--- config.mk ---
export PLATFORM = asap7
export DESIGN_NAME = btn_pulse_gen
export DESIGN_NICKNAME = d
export VERILOG_FILES = /design/src/rtl/btn_pkg.sv /design/src/rtl/sync_2ff.sv /design/src/rtl/btn_pulse_gen.sv
export SDC_FILE = /design/constraint.sdc
export NUM_CORES = 1
export LEC_CHECK = 0
export ABC_AREA = 1
export BUFFER_PORTS_ARGS = -buffer_cell BUFx2_ASAP7_75t_R
export CORE_UTILIZATION = 60
export CORNER = TC
export CTS_CLUSTER_SIZE = 30
export DETAILED_ROUTE_END_ITERATION = 12
export PLACE_DENSITY = 0.81
export SYNTH_ARGS = -nofsm -noshare
export SYNTH_HDL_FRONTEND = slang
export SYNTH_SLANG_ARGS = --single-unit
--- constraint.sdc ---
# times in ps, capacitances in fF
create_clock -name CLK -period 480 [get_ports CLK]
set_clock_uncertainty 10 [all_clocks]
set_input_delay 96 -clock CLK [delete_from_list [all_inputs] [get_ports CLK]]
set_output_delay 96 -clock CLK [all_outputs]
set_load 1 [all_outputs]
--- src/rtl/btn_pkg.sv ---
// Shared definitions for the push-button pulse generator: FSM state encodings
// and default timing parameters.
package btn_pkg;

   typedef enum logic [2:0] {
      StIdle        = 3'd0,
      StPressWait   = 3'd1,
      StPressed     = 3'd2,
      StRepeat      = 3'd3,
      StReleaseWait = 3'd4
   } btn_state_e;

   localparam int unsigned DbCyclesDefault  = 4;
   localparam int unsigned RptDelayDefault  = 16;
   localparam int unsigned RptPeriodDefault = 8;

endpackage

--- src/rtl/sync_2ff.sv ---
// Two-flop synchronizer for a single asynchronous level, cleared to 0 by CLR.
module sync_2ff (
   input  logic CLK,
   input  logic CLR,
   input  logic D,
   output logic Q
);

   logic meta_q, meta_d;
   logic sync_q, sync_d;

   always_comb begin
      meta_d = D;
      sync_d = meta_q;
   end

   always_ff @(posedge CLK or posedge CLR) begin
      if (CLR) begin
         meta_q <= 1'b0;
         sync_q <= 1'b0;
      end else begin
         meta_q <= meta_d;
         sync_q <= sync_d;
      end
   end

   assign Q = sync_q;

endmodule

--- src/rtl/btn_pulse_gen.sv ---
// Debounces a raw push-button and emits single-cycle count-enable pulses on
// press, with optional auto-repeat while the button is held.
module btn_pulse_gen
   import btn_pkg::*;
#(
   parameter int unsigned DB_CYCLES  = DbCyclesDefault,
   parameter int unsigned RPT_DELAY  = RptDelayDefault,
   parameter int unsigned RPT_PERIOD = RptPeriodDefault
) (
   input  logic CLK,
   input  logic CLR,
   input  logic BTN,
   input  logic RPT_EN,
   output logic E,
   output logic HELD
);

   localparam int unsigned CntW   = $clog2(DB_CYCLES);
   localparam int unsigned TmrMax = (RPT_DELAY > RPT_PERIOD) ? RPT_DELAY : RPT_PERIOD;
   localparam int unsigned TmrW   = $clog2(TmrMax);

   localparam logic [CntW-1:0] CntLast    = CntW'(DB_CYCLES - 1);
   localparam logic [TmrW-1:0] DelayLast  = TmrW'(RPT_DELAY - 1);
   localparam logic [TmrW-1:0] PeriodLast = TmrW'(RPT_PERIOD - 1);

   logic btn_s;

   btn_state_e      state_q, state_d;
   logic [CntW-1:0] cnt_q, cnt_d;
   logic [TmrW-1:0] tmr_q, tmr_d;
   logic            e_q, e_d;
   logic            held_q, held_d;

   sync_2ff u_sync (
      .CLK (CLK),
      .CLR (CLR),
      .D   (BTN),
      .Q   (btn_s)
   );

   always_comb begin
      state_d = state_q;
      cnt_d   = cnt_q;
      tmr_d   = tmr_q;
      e_d     = 1'b0;
      held_d  = held_q;

      case (state_q)
         StIdle: begin
            held_d = 1'b0;
            cnt_d  = '0;
            tmr_d  = '0;
            if (btn_s) begin
               state_d = StPressWait;
               cnt_d   = CntW'(1);
            end
         end

         StPressWait: begin
            if (!btn_s) begin
               state_d = StIdle;
               cnt_d   = '0;
            end else if (cnt_q == CntLast) begin
               state_d = StPressed;
               e_d     = 1'b1;
               held_d  = 1'b1;
               cnt_d   = '0;
               tmr_d   = '0;
            end else begin
               cnt_d = cnt_q + CntW'(1);
            end
         end

         StPressed: begin
            // Release is checked first so it beats a coincident timer expiry.
            if (!btn_s) begin
               state_d = StReleaseWait;
               cnt_d   = CntW'(1);
            end else if (tmr_q == DelayLast) begin
               if (RPT_EN) begin
                  state_d = StRepeat;
                  e_d     = 1'b1;
                  tmr_d   = '0;
               end
            end else begin
               tmr_d = tmr_q + TmrW'(1);
            end
         end

         StRepeat: begin
            if (!btn_s) begin
               state_d = StReleaseWait;
               cnt_d   = CntW'(1);
            end else if (!RPT_EN) begin
               state_d = StPressed;
               tmr_d   = '0;
            end else if (tmr_q == PeriodLast) begin
               e_d   = 1'b1;
               tmr_d = '0;
            end else begin
               tmr_d = tmr_q + TmrW'(1);
            end
         end

         StReleaseWait: begin
            if (btn_s) begin
               state_d = StPressed;
               held_d  = 1'b1;
               cnt_d   = '0;
               tmr_d   = '0;
            end else if (cnt_q == CntLast) begin
               state_d = StIdle;
               held_d  = 1'b0;
               cnt_d   = '0;
            end else begin
               cnt_d = cnt_q + CntW'(1);
            end
         end

         default: begin
            state_d = StIdle;
            cnt_d   = '0;
            tmr_d   = '0;
            held_d  = 1'b0;
         end
      endcase
   end

   always_ff @(posedge CLK or posedge CLR) begin
      if (CLR) begin
         state_q <= StIdle;
         cnt_q   <= '0;
         tmr_q   <= '0;
         e_q     <= 1'b0;
         held_q  <= 1'b0;
      end else begin
         state_q <= state_d;
         cnt_q   <= cnt_d;
         tmr_q   <= tmr_d;
         e_q     <= e_d;
         held_q  <= held_d;
      end
   end

   assign E    = e_q;
   assign HELD = held_q;

endmodule

; ---- Yosys cells after proc, flatten, opt, wreduce, memory -nomap -nowiden
; Index checks and enable logic that the tools add are counted.
[op_classes]
n_mux = 41
n_bitwise = 1
addsub = 2
n_reduce_logical = 5
n_eq_ne = 20
[ops]
columns = operator, n
row1 = $mux 4, 9
row2 = $mux 3, 10
row3 = $pmux 4 s4, 1
row4 = $ne 3x3->1 const B, 5
row5 = $pmux 3 s5, 1
row6 = $mux 1, 13
row7 = $reduce_and 6->1, 2
row8 = $ne 2x1->1 const B, 5
row9 = $mux 2, 4
row10 = $pmux 2 s4, 1
row11 = $eq 3x2->1 const B, 2
row12 = $pmux 1 s3, 2
row13 = $add 4x1->4 const B, 1
row14 = $eq 4x3->1 const B, 1
row15 = $eq 4x4->1 const B, 1
row16 = $ne 2x2->1 const B, 2
row17 = $reduce_and 4->1, 1
row18 = $eq 3x1->1 const B, 1
row19 = $eq 3x3->1 const B, 1
row20 = $logic_not 3->1, 1
row21 = $ne 3x2->1 const B, 1
row22 = $add 2x1->2 const B, 1
row23 = $eq 2x2->1 const B, 1
row24 = $reduce_or 2->1, 1
row25 = $not 1->1, 1
[totals]
ff_bits = 13
inputBits = 4

; ---- Depth between registers and ports, before layout
; Gate-level depths: netlist (run 1).
[logic_depth]
ltp_word = 5
ltp_mapped = 8
mapped_depth_nobuf = 8

; ---- Cells and area by module
; Synthesis (run 1) repeated with hierarchy kept, for this count alone.
[unflattened]
hier_cells = 129
area_unflattened_um2 = 16.344
[modules_own_cells]
columns = mod, area_each_um2, cells_per_inst, instances, seq_area_each_um2
row1 = btn_pulse_gen, 15.324, 123, 1, 4.170
row2 = sync_2ff, 1.021, 6, 1, 0.758

; ---- Worst setup path before layout (run 1)
; No wires, ideal clock.
[synth_timing]
path_kind = register to register
startpoint = register state_q[2]
endpoint = register tmr_q[0]
path_stages_with_launch = 8
setup_time_ps = 23.5
synth_period_minus_slack_ps = 263.9
arrival_time_ps = 230.4
slack_ps = 216.1
path_buffers = 0
path_cell_list = DFFASRHQNx1 > INVx4 > NOR2x2 > NAND2x2 > NOR2x2 > AND3x4 > OR2x6 > OAI21x1
[synth_between]
elab_chain_cells = 3
elab_cells_between_ends = 12
classes_between = 10 x eq/ne / 1 x mux / 1 x reduce/logical
[synth_lines]
columns = item, line_no
row1 = start: declaration, btn_pulse_gen.sv:28  ; btn_state_e state_q, state_d;
row2 = start signal: assignment, btn_pulse_gen.sv:131  ; state_q <= StIdle;
row3 = start signal: assignment, btn_pulse_gen.sv:137  ; state_q <= state_d;
row4 = "$eq 3x2->1, or another cell as far along", btn_pulse_gen.sv:48  ; case (state_q)
row5 = "$ne 3x3->1 (no line), or another cell as far along", --
row6 = $reduce_and 6->1 (no line), --
row7 = end signal: assignment, btn_pulse_gen.sv:139  ; tmr_q <= tmr_d;
row8 = end: declaration, btn_pulse_gen.sv:30  ; logic [TmrW-1:0] tmr_q, tmr_d;
; Parallel ways exist; a longest one is shown, timed or not.
; A chain may end at the register's enable or synchronous reset.

; ---- Worst setup path after layout (run 1)
[layout_timing]
startpoint = register state_q[0]
endpoint = register tmr_q[2]
; The elaborated chain is that of the path after synthesis.

==> reports/qor.csv, run 1 <==
stage;metric;value;unit
finish;Final nets;137;
synthesis;post-synthesis adder-cell area fraction;0;
power_and_ir_drop;part of the power in registers;0.306;
floorplanning;Initial Util;0.624;
placement;HPWL after DPL;205;um
critical_path;crit path launch;state_q[0];
detailed_routing;final WL;246;um
synthesis;Synth Area per Inst;0.132;um^2
clock_tree;# clock sinks;13;
critical_path;Setup crit end kind;flop;
detailed_routing;DRT iter0 DRCs;17;
min_path;Hold Startpoint;u_sync.meta_q;
status;status;complete, no violations;
timing;unrepaired setup endpoints after global routing;false;
power_and_ir_drop;Pleak;10.8;nW
placement;GP Congestion;0.556;
detailed_routing;DR WL M3;128;um
synthesis;Yosys Warn Count;1;
synthesis;Async SR Flop Fraction;1.00;
power_and_ir_drop;Cell Pwr Density;10800;nW/um^2
synthesis;Synth top area share;0.327;
critical_path;CP arrival;311;ps
timing;Tcrit/Tclk final;0.619;
clock_tree;root buf cell;BUFx2;
clock_tree;Skew-Pair Late Insertion Delay;42;ps
critical_path;Crit path largest cell delay;100;ps
synthesis;Synth top cells by count;16 x INVx1, 14 x OAI21x1, 13 x DFFASRHQNx1;
critical_path;reg-to-reg setup timing slack;183;ps
critical_path;R2R Path End;tmr_q[2];
min_path;hold path cells;1;
clock_tree;CTS tree;built;
power_and_ir_drop;clock share of power;0.105;
clock_tree;CTS resizes;0;
clock_tree;H-tree depth;1;
detailed_routing;routed wl M4;20;um
critical_path;FF-to-FF Start;state_q[0];
floorplanning;site row count;18;
floorplanning;core area;24.1;um^2
synthesis;Seq/Total Area, Yosys;0.327;
timing;Final Max Slew Viols;0;
critical_path;critical-path cell list;NAND2x2, AND2x4, NOR2x2, AO21x2, OR2x6, OAI21x1;
timing;Tmin final;297;ps
clock_tree;clk slew on worst S/H paths;25;ps
detailed_routing;wire per inst;1.46;um
synthesis;ys flop type;DFFASRHQNx1;
critical_path;worst setup path category;flop to flop;
global_routing;first-pass GRT wire length;424;um
timing;Hold Vio Cnt, Final;0;
finish;Layout area overhead;11.3;%
placement;Port-buffer cells;5;
floorplanning;die width;7.01;um
global_routing;GRT Resource Usage Total;0.0680;
synthesis;top-count cell post-synth;INVx1;
floorplanning;DIE HEIGHT;7.01;um
finish;final instance area;16.8;um^2
floorplanning;Die ar.;49.2;um^2
detailed_routing;Vias/cell;5.76;
global_routing;grt total ovfl;0;
critical_path;CP required;494;ps
detailed_routing;DRC Markers;0;
synthesis;top post-synthesis cells by area;DFFASRHQNx1 33%, OAI21x1 11%, AOI21x1 6.2%, NAND2x1 5.8%, NOR2x1 5.8%;
timing;Worst Tran Pin Value;108;ps
finish;diodes inserted;0;
synthesis;post-synthesis simple-gate area fraction;0.293;
power_and_ir_drop;Net Sw Frac;0.493;
synthesis;#FFs+latches synth;13;
synthesis;XOR/XNOR Fraction of Synth Area;0.0213;
global_routing;vias in the first global route;919;
detailed_routing;Via Count;968;
synthesis;library cells used by synthesis;28;
finish;share of layout cells above drive strength 1;0.250;
synthesis;largest family of logic cells by synthesized area;simple AND/OR/NAND/NOR gates;
power_and_ir_drop;reported net switching power;0.0891;mW
detailed_routing;M2 WL;95;um
critical_path;Critical Path Fanout Max;7;
global_routing;pin count of the biggest net entering global routing;14;
synthesis;Yosys top cell by area;DFFASRHQNx1;
critical_path;CP max stage cell;DFFASRHQNx1;
critical_path;R2R depth;6;
timing;Final setup violation count;0;
min_path;worst hold path class;flop to flop;
power_and_ir_drop;Logic pwr share;0.590;
detailed_routing;Pre-antenna DRT Iters;2;
clock_tree;Post CTS Setup Buffer Count;0;
synthesis;compound-gate portion of the synthesized area;0.257;
power_and_ir_drop;internal cell power;0.0917;mW
power_and_ir_drop;Design Power;0.181;mW
placement;post-place instance area;16.5;um^2
floorplanning;I/O pin cnt;6;
critical_path;Startpoint Class;flop;
min_path;Hold EP;u_sync.Q;
run;max cap viols;0;
synthesis;Post-Syn Area;15.1;um^2
timing;TNS Setup;0;ps
clock_tree;CTS buffer count;3;
timing;Worst slew margin;0.661;
synthesis;Mapped Cells;114;
timing;fmax;3360;MHz
clock_tree;hold-fix buffers at CTS;0;
clock_tree;deepest clock path buffer count;2;
power_and_ir_drop;worst vdd ir;0.00486;V
detailed_routing;Routed Antenna Nets;0;
-- logic make-up (layout without fill, tap and decap cells) --
| family | count (synthesis) | in the layout |
|---|---|---|
| other | 1 | 13 |
| DFF | 13 | 13 |
| AOI/OAI and AO/OA | 35 | 35 |
| xor gates and xnor gates | 2 | 2 |
| and+or+nand+nor | 40 | 40 |
| buffers and inverters | 23 | 29 |
-- registers in the layout (all words and copies together), names as in the netlist --
name,cells
E,1
state_q,3
cnt_q,2
HELD,1
u_sync.meta_q,1
tmr_q,4
u_sync.Q,1
-- power groups by stage --
stage          Sequential, mW  Combinational [mW]  Clock (mW)
2_1_floorplan          0.0478               0.111           0
3_3_place_gp           0.0554               0.105           0
3_5_place_dp           0.0558               0.106           0
4_1_cts                0.0552               0.107      0.0192
5_1_grt                0.0559               0.112      0.0202
6_report               0.0552               0.107      0.0190
-- metal layers --
layer  GRT usage  vias up  part of all wire
M1             -      389                 -
M2         0.147      534              0.39
M3         0.141       42              0.52
M4        0.0295        3             0.081
M5        0.0146        0            0.0081
M6             0        0                 0
M7             0        -                 0
-- critical path: cells and delay by family, from the launching register on --
| family | cells | cell delay (ps) |
|---|---|---|
| compound gates | 2 | 50 |
| flops | 1 | 100 |
| simple gates | 4 | 115 |
-- how the worst max path moves through the flow --
stage,to,slack [ps],cells after the start
5_1_grt,tmr_q[2],177,6
3_3_place_gp,tmr_q[1],189,6
2_1_floorplan,tmr_q[0],216,7
3_5_place_dp,tmr_q[1],183,6
4_1_cts,tmr_q[2],184,6
6_report,tmr_q[2],183,6
-- area by class of cell --
class | count | area (um^2)
Multi-Input combinational cell | 77 | 8.62
Fill cell | 139 | 7.36
Sequential cell | 13 | 4.93
Tap cell | 36 | 1.05
Inverter | 20 | 0.962
Tie cell | 13 | 0.569
Timing Repair Buffer | 5 | 0.365
Clock buffer | 4 | 0.292
-- through the flow --
| step | util | worst slack (ps) | std cells | hold slack, ps |
|---|---|---|---|---|
| 2_1_floorplan | - | 216 | 126 | 36.6 |
| 3_3_place_gp | 0.683 | 189 | 164 | 39.1 |
| 3_5_place_dp | 0.683 | 183 | 164 | 38.2 |
| 4_1_cts | 0.695 | 184 | 168 | 37.0 |
| 5_1_grt | 0.695 | 177 | 168 | 38.0 |
| 6_report | 0.695 | 183 | 168 | 36.4 |
-- layout by cell type (no fill, tap or decap), drive strengths merged --
master and instances:
OA21 6, AND2 2, OR4 1, OR3 3
AO221 1, NAND2 12, TIEHI 13, NAND3 2
NOR2 14, NOR3 2, AO21 6, OR2 1
INV 20, BUF 9, AOI21 8, OAI21 14
DFFASRHQN 13, XOR2 2, AND3 3
Note: power is estimated with default switching activity, not from simulation.
==> inputs of run 2 (changes only) <==
clock period = 310 ps   (was 480 ps; I/O delays follow)
==> reports/qor.csv, run 2 (same netlist as run 1, synthesis figures left out) <==
stage;metric;value;unit;change
detailed_routing;DRT iter0 DRCs;20;;was 17
min_path;worst hold path class;primary input to flop;;was flop to flop
detailed_routing;DRC Markers;0;;unchanged
power_and_ir_drop;Pleak;11.3;nW;was 10.8 nW
clock_tree;H-tree depth;1;;unchanged
finish;commonest non-fill, non-tap cell in the layout;INVx1;;unchanged
floorplanning;DIE HEIGHT;7.01;um;unchanged
finish;diodes inserted;0;;unchanged
finish;Top reg by flops;tmr_q;;unchanged
clock_tree;root buf cell;BUFx2;;unchanged
finish;most frequent cells in the layout;16 x INVx1, 14 x OAI21x1, 13 x DFFASRHQNx1, 13 x TIEHIx1;;unchanged
placement;Port-buffer cells;5;;unchanged
timing;Worst Tran Pin Value;108;ps;about the same
clock_tree;hold-fix buffers at CTS;0;;unchanged
min_path;hold path cells;1;;unchanged
floorplanning;I/O pin cnt;6;;unchanged
floorplanning;site row count;18;;unchanged
run;max cap viols;0;;unchanged
finish;share of layout cells above drive strength 1;0.272;;was 0.250
timing;Tcrit/Tclk final;0.888;;was 0.619
timing;fmax;3630;MHz;was 3360 MHz
critical_path;Crit path largest cell delay;90;ps;was 100 ps
global_routing;first-pass GRT wire length;411;um;was 424 um
clock_tree;Skew-Pair Late Insertion Delay;43;ps;was 42 ps
placement;worst slack at placement;35.4;ps;was 183 ps
finish;final cell count without fillers;172;;was 168
timing;Hold Vio Cnt, Final;0;;unchanged
detailed_routing;Pre-antenna DRT Iters;2;;unchanged
critical_path;worst setup path category;flop to flop;;unchanged
status;status;complete, no violations;;unchanged
critical_path;R2R Path End;tmr_q[1];;was tmr_q[2]
power_and_ir_drop;worst vdd ir;0.00941;V;was 0.00486 V
timing;unrepaired setup endpoints after global routing;false;;unchanged
floorplanning;die width;7.01;um;unchanged
critical_path;critical path's most frequent cell;NOR2x2;;
critical_path;FF-to-FF Start;state_q[2];;was state_q[0]
detailed_routing;wire per inst;1.35;um;was 1.46 um
placement;GP Congestion;0.507;;was 0.556
placement;Cells after DPL;168;;was 164
critical_path;reg-to-reg setup timing slack;35;ps;was 183 ps
timing;Worst slew margin;0.663;;was 0.661
finish;fin util;0.710;;was 0.695
timing;TNS Setup;0;ps;unchanged
critical_path;CP required;326;ps;was 494 ps
finish;largest registers;tmr_q: 4 flops, state_q: 3 flops, cnt_q: 2 flops;;unchanged
critical_path;Worst Path Buf+Inv;1;;was 0
timing;Tmin final;275;ps;was 297 ps
placement;HPWL after DPL;191;um;was 205 um
timing;Final WS setup;34.7;ps;was 183 ps
global_routing;GRT Resource Usage Total;0.0655;;was 0.0680
global_routing;pin count of the biggest net entering global routing;14;;unchanged
critical_path;CP max stage cell;DFFASRHQNx1;;unchanged
min_path;Hold EP;u_sync.meta_q;;was u_sync.Q
power_and_ir_drop;Cell Pwr Density;16700;nW/um^2;was 10800 nW/um^2
detailed_routing;Vias/cell;5.85;;was 5.76
detailed_routing;Routed Antenna Nets;0;;unchanged
floorplanning;Die ar.;49.2;um^2;unchanged
clock_tree;deepest clock path buffer count;2;;unchanged
floorplanning;Initial Util;0.624;;unchanged
power_and_ir_drop;Design Power;0.286;mW;was 0.181 mW
global_routing;vias in the first global route;983;;was 919
timing;Final setup violation count;0;;unchanged
critical_path;CP arrival;291;ps;was 311 ps
finish;Final nets;141;;was 137
finish;max reg flops;4;;unchanged
clock_tree;CTS resizes;0;;unchanged
clock_tree;CTS tree;built;;unchanged
floorplanning;core area;24.1;um^2;unchanged
critical_path;critical-path cell list;INVx4, NOR2x2, NAND2x2, NOR2x2, AND3x4, OR2x6, OAI21x1;;was NAND2x2, AND2x4, NOR2x2, AO21x2, OR2x6, OAI21x1
critical_path;Setup crit end kind;flop;;unchanged
critical_path;delay-heaviest family, CP;simple AND/OR/NAND/NOR gates;;unchanged
clock_tree;# clock sinks;13;;unchanged
critical_path;R2R depth;7;;was 6
finish;Layout area overhead;13.6;%;was 11.3%
clock_tree;clk slew on worst S/H paths;24;ps;was 25 ps
global_routing;grt total ovfl;0;;unchanged
detailed_routing;final WL;232;um;was 246 um
timing;Final Max Slew Viols;0;;unchanged
detailed_routing;Via Count;1006;;was 968
critical_path;Startpoint Class;flop;;unchanged
clock_tree;Post CTS Setup Buffer Count;0;;unchanged
clock_tree;CTS buffer count;3;;unchanged
min_path;Hold Startpoint;BTN;;was u_sync.meta_q
critical_path;Critical Path Fanout Max;6;;was 7
run 2: cell types whose count changed in the layout (fill, tap and decap cells not counted):
| cell | change |
|---|---|
| BUFx3 | +4 |
run 2: stage by stage:
stage                     instance area (um^2)  hold WS (ps)
final                                     17.1          7.36
after global routing                      17.1          3.14
after CTS                                 17.1          6.80
after detailed placement                  16.8          38.8
after global placement                    16.8          38.1
after floorplan                           15.6          36.6
run 2: power breakdown:
group	total (mW)	leakage, nW	switching, mW	internal [mW]
Clock	0.0296	0.273	0.0165	0.0131
Combinational	0.180	8.95	0.105	0.0754
Sequential	0.0759	2.05	0.0167	0.0592
Total	0.286	11.3	0.138	0.148
run 2: final cells by class:
cell class / instances / area [um^2]
Multi-Input combinational cell: 77 / 8.62
Fill cell: 130 / 7.01
Sequential cell: 13 / 4.93
Tap cell: 36 / 1.05
Inverter: 20 / 0.962
Timing Repair Buffer: 9 / 0.714
Tie cell: 13 / 0.569
Clock buffer: 4 / 0.292
run 2: worst max path at each step:
stage	start	end	slack (ps)	cells after the start
3_5_place_dp	state_q[2]	tmr_q[1]	35	7
3_3_place_gp	state_q[2]	tmr_q[2]	39	7
5_1_grt	state_q[2]	tmr_q[0]	26	7
6_report	state_q[2]	tmr_q[1]	35	7
2_1_floorplan	state_q[2]	tmr_q[0]	46	7
4_1_cts	state_q[2]	tmr_q[1]	35	7
run 2: metal layers:
layer,track usage,wire (um)
M5,0.0250,5
M7,0,0
M3,0.132,117
M4,0.0185,17
M6,0,0
M2,0.146,91
run 2: worst reg2reg max path, stage by stage, from the launching register on:
cell	delay (ps)
DFFASRHQNx1	90
INVx4	27
NOR2x2	24
NAND2x2	21
NOR2x2	14
AND3x4	30
OR2x6	31
OAI21x1	13
==> inputs of run 3 (changes only) <==
CELL_PAD_IN_SITES_DETAIL_PLACEMENT = 2   (was default)
CELL_PAD_IN_SITES_GLOBAL_PLACEMENT = 2   (was default)
CORE_UTILIZATION = 40   (was 60)
PLACE_DENSITY = 0.8   (was 0.81)
==> reports/qor.csv, run 3 (same netlist as run 1, synthesis figures left out) <==
stage;metric;value;unit;change
power_and_ir_drop;Cell Pwr Density;16600;nW/um^2;was 16700 nW/um^2
finish;most frequent cells in the layout;16 x INVx1, 14 x OAI21x1, 13 x DFFASRHQNx1, 13 x TIEHIx1;;unchanged
timing;Final Max Slew Viols;0;;unchanged
placement;Port-buffer cells;5;;unchanged
timing;Worst slew margin;0.643;;was 0.663
power_and_ir_drop;part of the power in registers;0.269;;was 0.266
global_routing;GR peak layer;M2;;unchanged
detailed_routing;final WL;285;um;was 232 um
global_routing;GR M4 Demand/Resource;0.0167;;was 0.0185
finish;final instance area;17.4;um^2;was 17.1 um^2
floorplanning;core area;36.2;um^2;was 24.1 um^2
clock_tree;deepest clock path buffer count;2;;unchanged
floorplanning;site row count;22;;was 18
floorplanning;I/O pin cnt;6;;unchanged
placement;worst slack at placement;28.1;ps;was 35.4 ps
placement;post-place instance area;17.1;um^2;was 16.8 um^2
global_routing;grt total ovfl;0;;unchanged
detailed_routing;wire per inst;1.58;um;was 1.35 um
critical_path;Worst Path Buf+Inv;1;;unchanged
power_and_ir_drop;worst vdd ir;0.00415;V;was 0.00941 V
power_and_ir_drop;Net Sw Frac;0.488;;was 0.483
finish;max reg flops;4;;unchanged
timing;Tmin final;282;ps;was 275 ps
timing;unrepaired setup endpoints after global routing;false;;unchanged
finish;diodes inserted;0;;unchanged
critical_path;Critical Path Fanout Max;6;;unchanged
finish;largest registers;tmr_q: 4 flops, state_q: 3 flops, cnt_q: 2 flops;;unchanged
detailed_routing;Via Count;1005;;was 1006
critical_path;critical-path cell list;INVx4, NOR2x2, NAND2x2, NOR2x2, AND3x4, OR2x6, OAI21x1;;unchanged
global_routing;first-pass GRT wire length;493;um;was 411 um
floorplanning;Initial Util;0.416;;was 0.624
clock_tree;clk slew on worst S/H paths;26;ps;was 24 ps
placement;Cells after DPL;176;;was 168
timing;fmax;3550;MHz;was 3630 MHz
timing;TNS Setup;0;ps;unchanged
global_routing;M2 Usage GRT;0.136;;was 0.146
min_path;worst hold path class;primary input to flop;;unchanged
clock_tree;# clock sinks;13;;unchanged
global_routing;GRT Resource Usage Total;0.0606;;was 0.0655
global_routing;GRT M3 Usage;0.120;;was 0.132
critical_path;worst setup path category;flop to flop;;unchanged
power_and_ir_drop;Pleak;11.3;nW;unchanged
finish;Layout area overhead;15.2;%;was 13.6%
clock_tree;Skew-Pair Late Insertion Delay;43;ps;about the same
timing;Worst Tran Pin Value;114;ps;was 108 ps
status;status;complete, no violations;;unchanged
critical_path;CP required;326;ps;about the same
clock_tree;hold-fix buffers at CTS;0;;unchanged
detailed_routing;Vias/cell;5.58;;was 5.85
timing;Tcrit/Tclk final;0.908;;was 0.888
power_and_ir_drop;reported net switching power;0.141;mW;was 0.138 mW
timing;Final setup violation count;0;;unchanged
critical_path;CP arrival;298;ps;was 291 ps
detailed_routing;DRC Markers;0;;unchanged
power_and_ir_drop;Design Power;0.289;mW;was 0.286 mW
critical_path;Setup crit end kind;flop;;unchanged
power_and_ir_drop;internal cell power;0.148;mW;about the same
timing;Hold Vio Cnt, Final;0;;unchanged
finish;commonest non-fill, non-tap cell in the layout;INVx1;;unchanged
global_routing;vias in the first global route;1045;;was 983
floorplanning;Die ar.;66.2;um^2;was 49.2 um^2
clock_tree;H-tree depth;1;;unchanged
clock_tree;CTS tree;built;;unchanged
clock_tree;root buf cell;BUFx2;;unchanged
placement;GP Congestion;0.490;;was 0.507
power_and_ir_drop;Logic pwr share;0.626;;was 0.631
detailed_routing;DRT iter0 DRCs;21;;was 20
finish;share of layout cells above drive strength 1;0.272;;unchanged
floorplanning;die width;8.14;um;was 7.01 um
critical_path;critical path's most frequent cell;NOR2x2;;unchanged
finish;Final nets;141;;unchanged
clock_tree;CTS buffer count;3;;unchanged
critical_path;delay-heaviest family, CP;simple AND/OR/NAND/NOR gates;;unchanged
power_and_ir_drop;clock share of power;0.105;;was 0.104
detailed_routing;Routed Antenna Nets;0;;unchanged
critical_path;CP max stage cell;DFFASRHQNx1;;unchanged
clock_tree;Post CTS Setup Buffer Count;0;;unchanged
detailed_routing;Pre-antenna DRT Iters;3;;was 2
floorplanning;DIE HEIGHT;8.14;um;was 7.01 um
placement;HPWL after DPL;236;um;was 191 um
timing;Final WS setup;28.5;ps;was 34.7 ps
critical_path;Crit path largest cell delay;92;ps;was 90 ps
clock_tree;CTS resizes;0;;unchanged
global_routing;pin count of the biggest net entering global routing;14;;unchanged
critical_path;Startpoint Class;flop;;unchanged
run;max cap viols;0;;unchanged
finish;final cell count without fillers;180;;was 172
finish;Top reg by flops;tmr_q;;unchanged
==> run 3: power groups by stage <==
stage | Clock (mW) | Sequential [mW] | Combinational (mW)
after floorplan | 0 | 0.0740 | 0.173
after global placement | 0 | 0.0789 | 0.179
after detailed placement | 0 | 0.0793 | 0.181
after CTS | 0.0307 | 0.0779 | 0.183
after global routing | 0.0323 | 0.0790 | 0.192
final | 0.0302 | 0.0778 | 0.181
==> run 3: path summary, 6_finish.rpt <==
path	from	endpoint	slack (ps)	depth (start not counted)
max in group asynchronous	CLR	state_q[2]	234	2
max	state_q[2]	tmr_q[0]	28	7
max reg2reg	state_q[2]	tmr_q[0]	28	7
min in group asynchronous	CLR	tmr_q[1]	31	2
min reg2reg	u_sync.meta_q	u_sync.Q	37	1
min	BTN	u_sync.meta_q	7	1
==> run 3: final cells by class <==
type | count | area [um^2]
Clock buffer | 4 | 0.292
Fill cell | 261 | 18.9
Inverter | 20 | 0.962
Multi-Input combinational cell | 77 | 8.62
Sequential cell | 13 | 4.93
Tap cell | 44 | 1.28
Tie cell | 13 | 0.569
Timing Repair Buffer | 9 | 0.714
==> run 3: per-stage QoR <==
step,util,hold slack [ps]
after detailed placement,0.471,38.4
after global routing,0.479,3.36
final,0.479,6.52
after global placement,0.471,38.1
after CTS,0.479,5.70
after floorplan,-,36.6
==> run 3: layer usage <==
layer / up-vias / wire [um]
M1: 397 / -
M5: 0 / 6
M4: 6 / 11
M2: 573 / 124
M3: 29 / 143
M6: 0 / 0
M7: - / 0
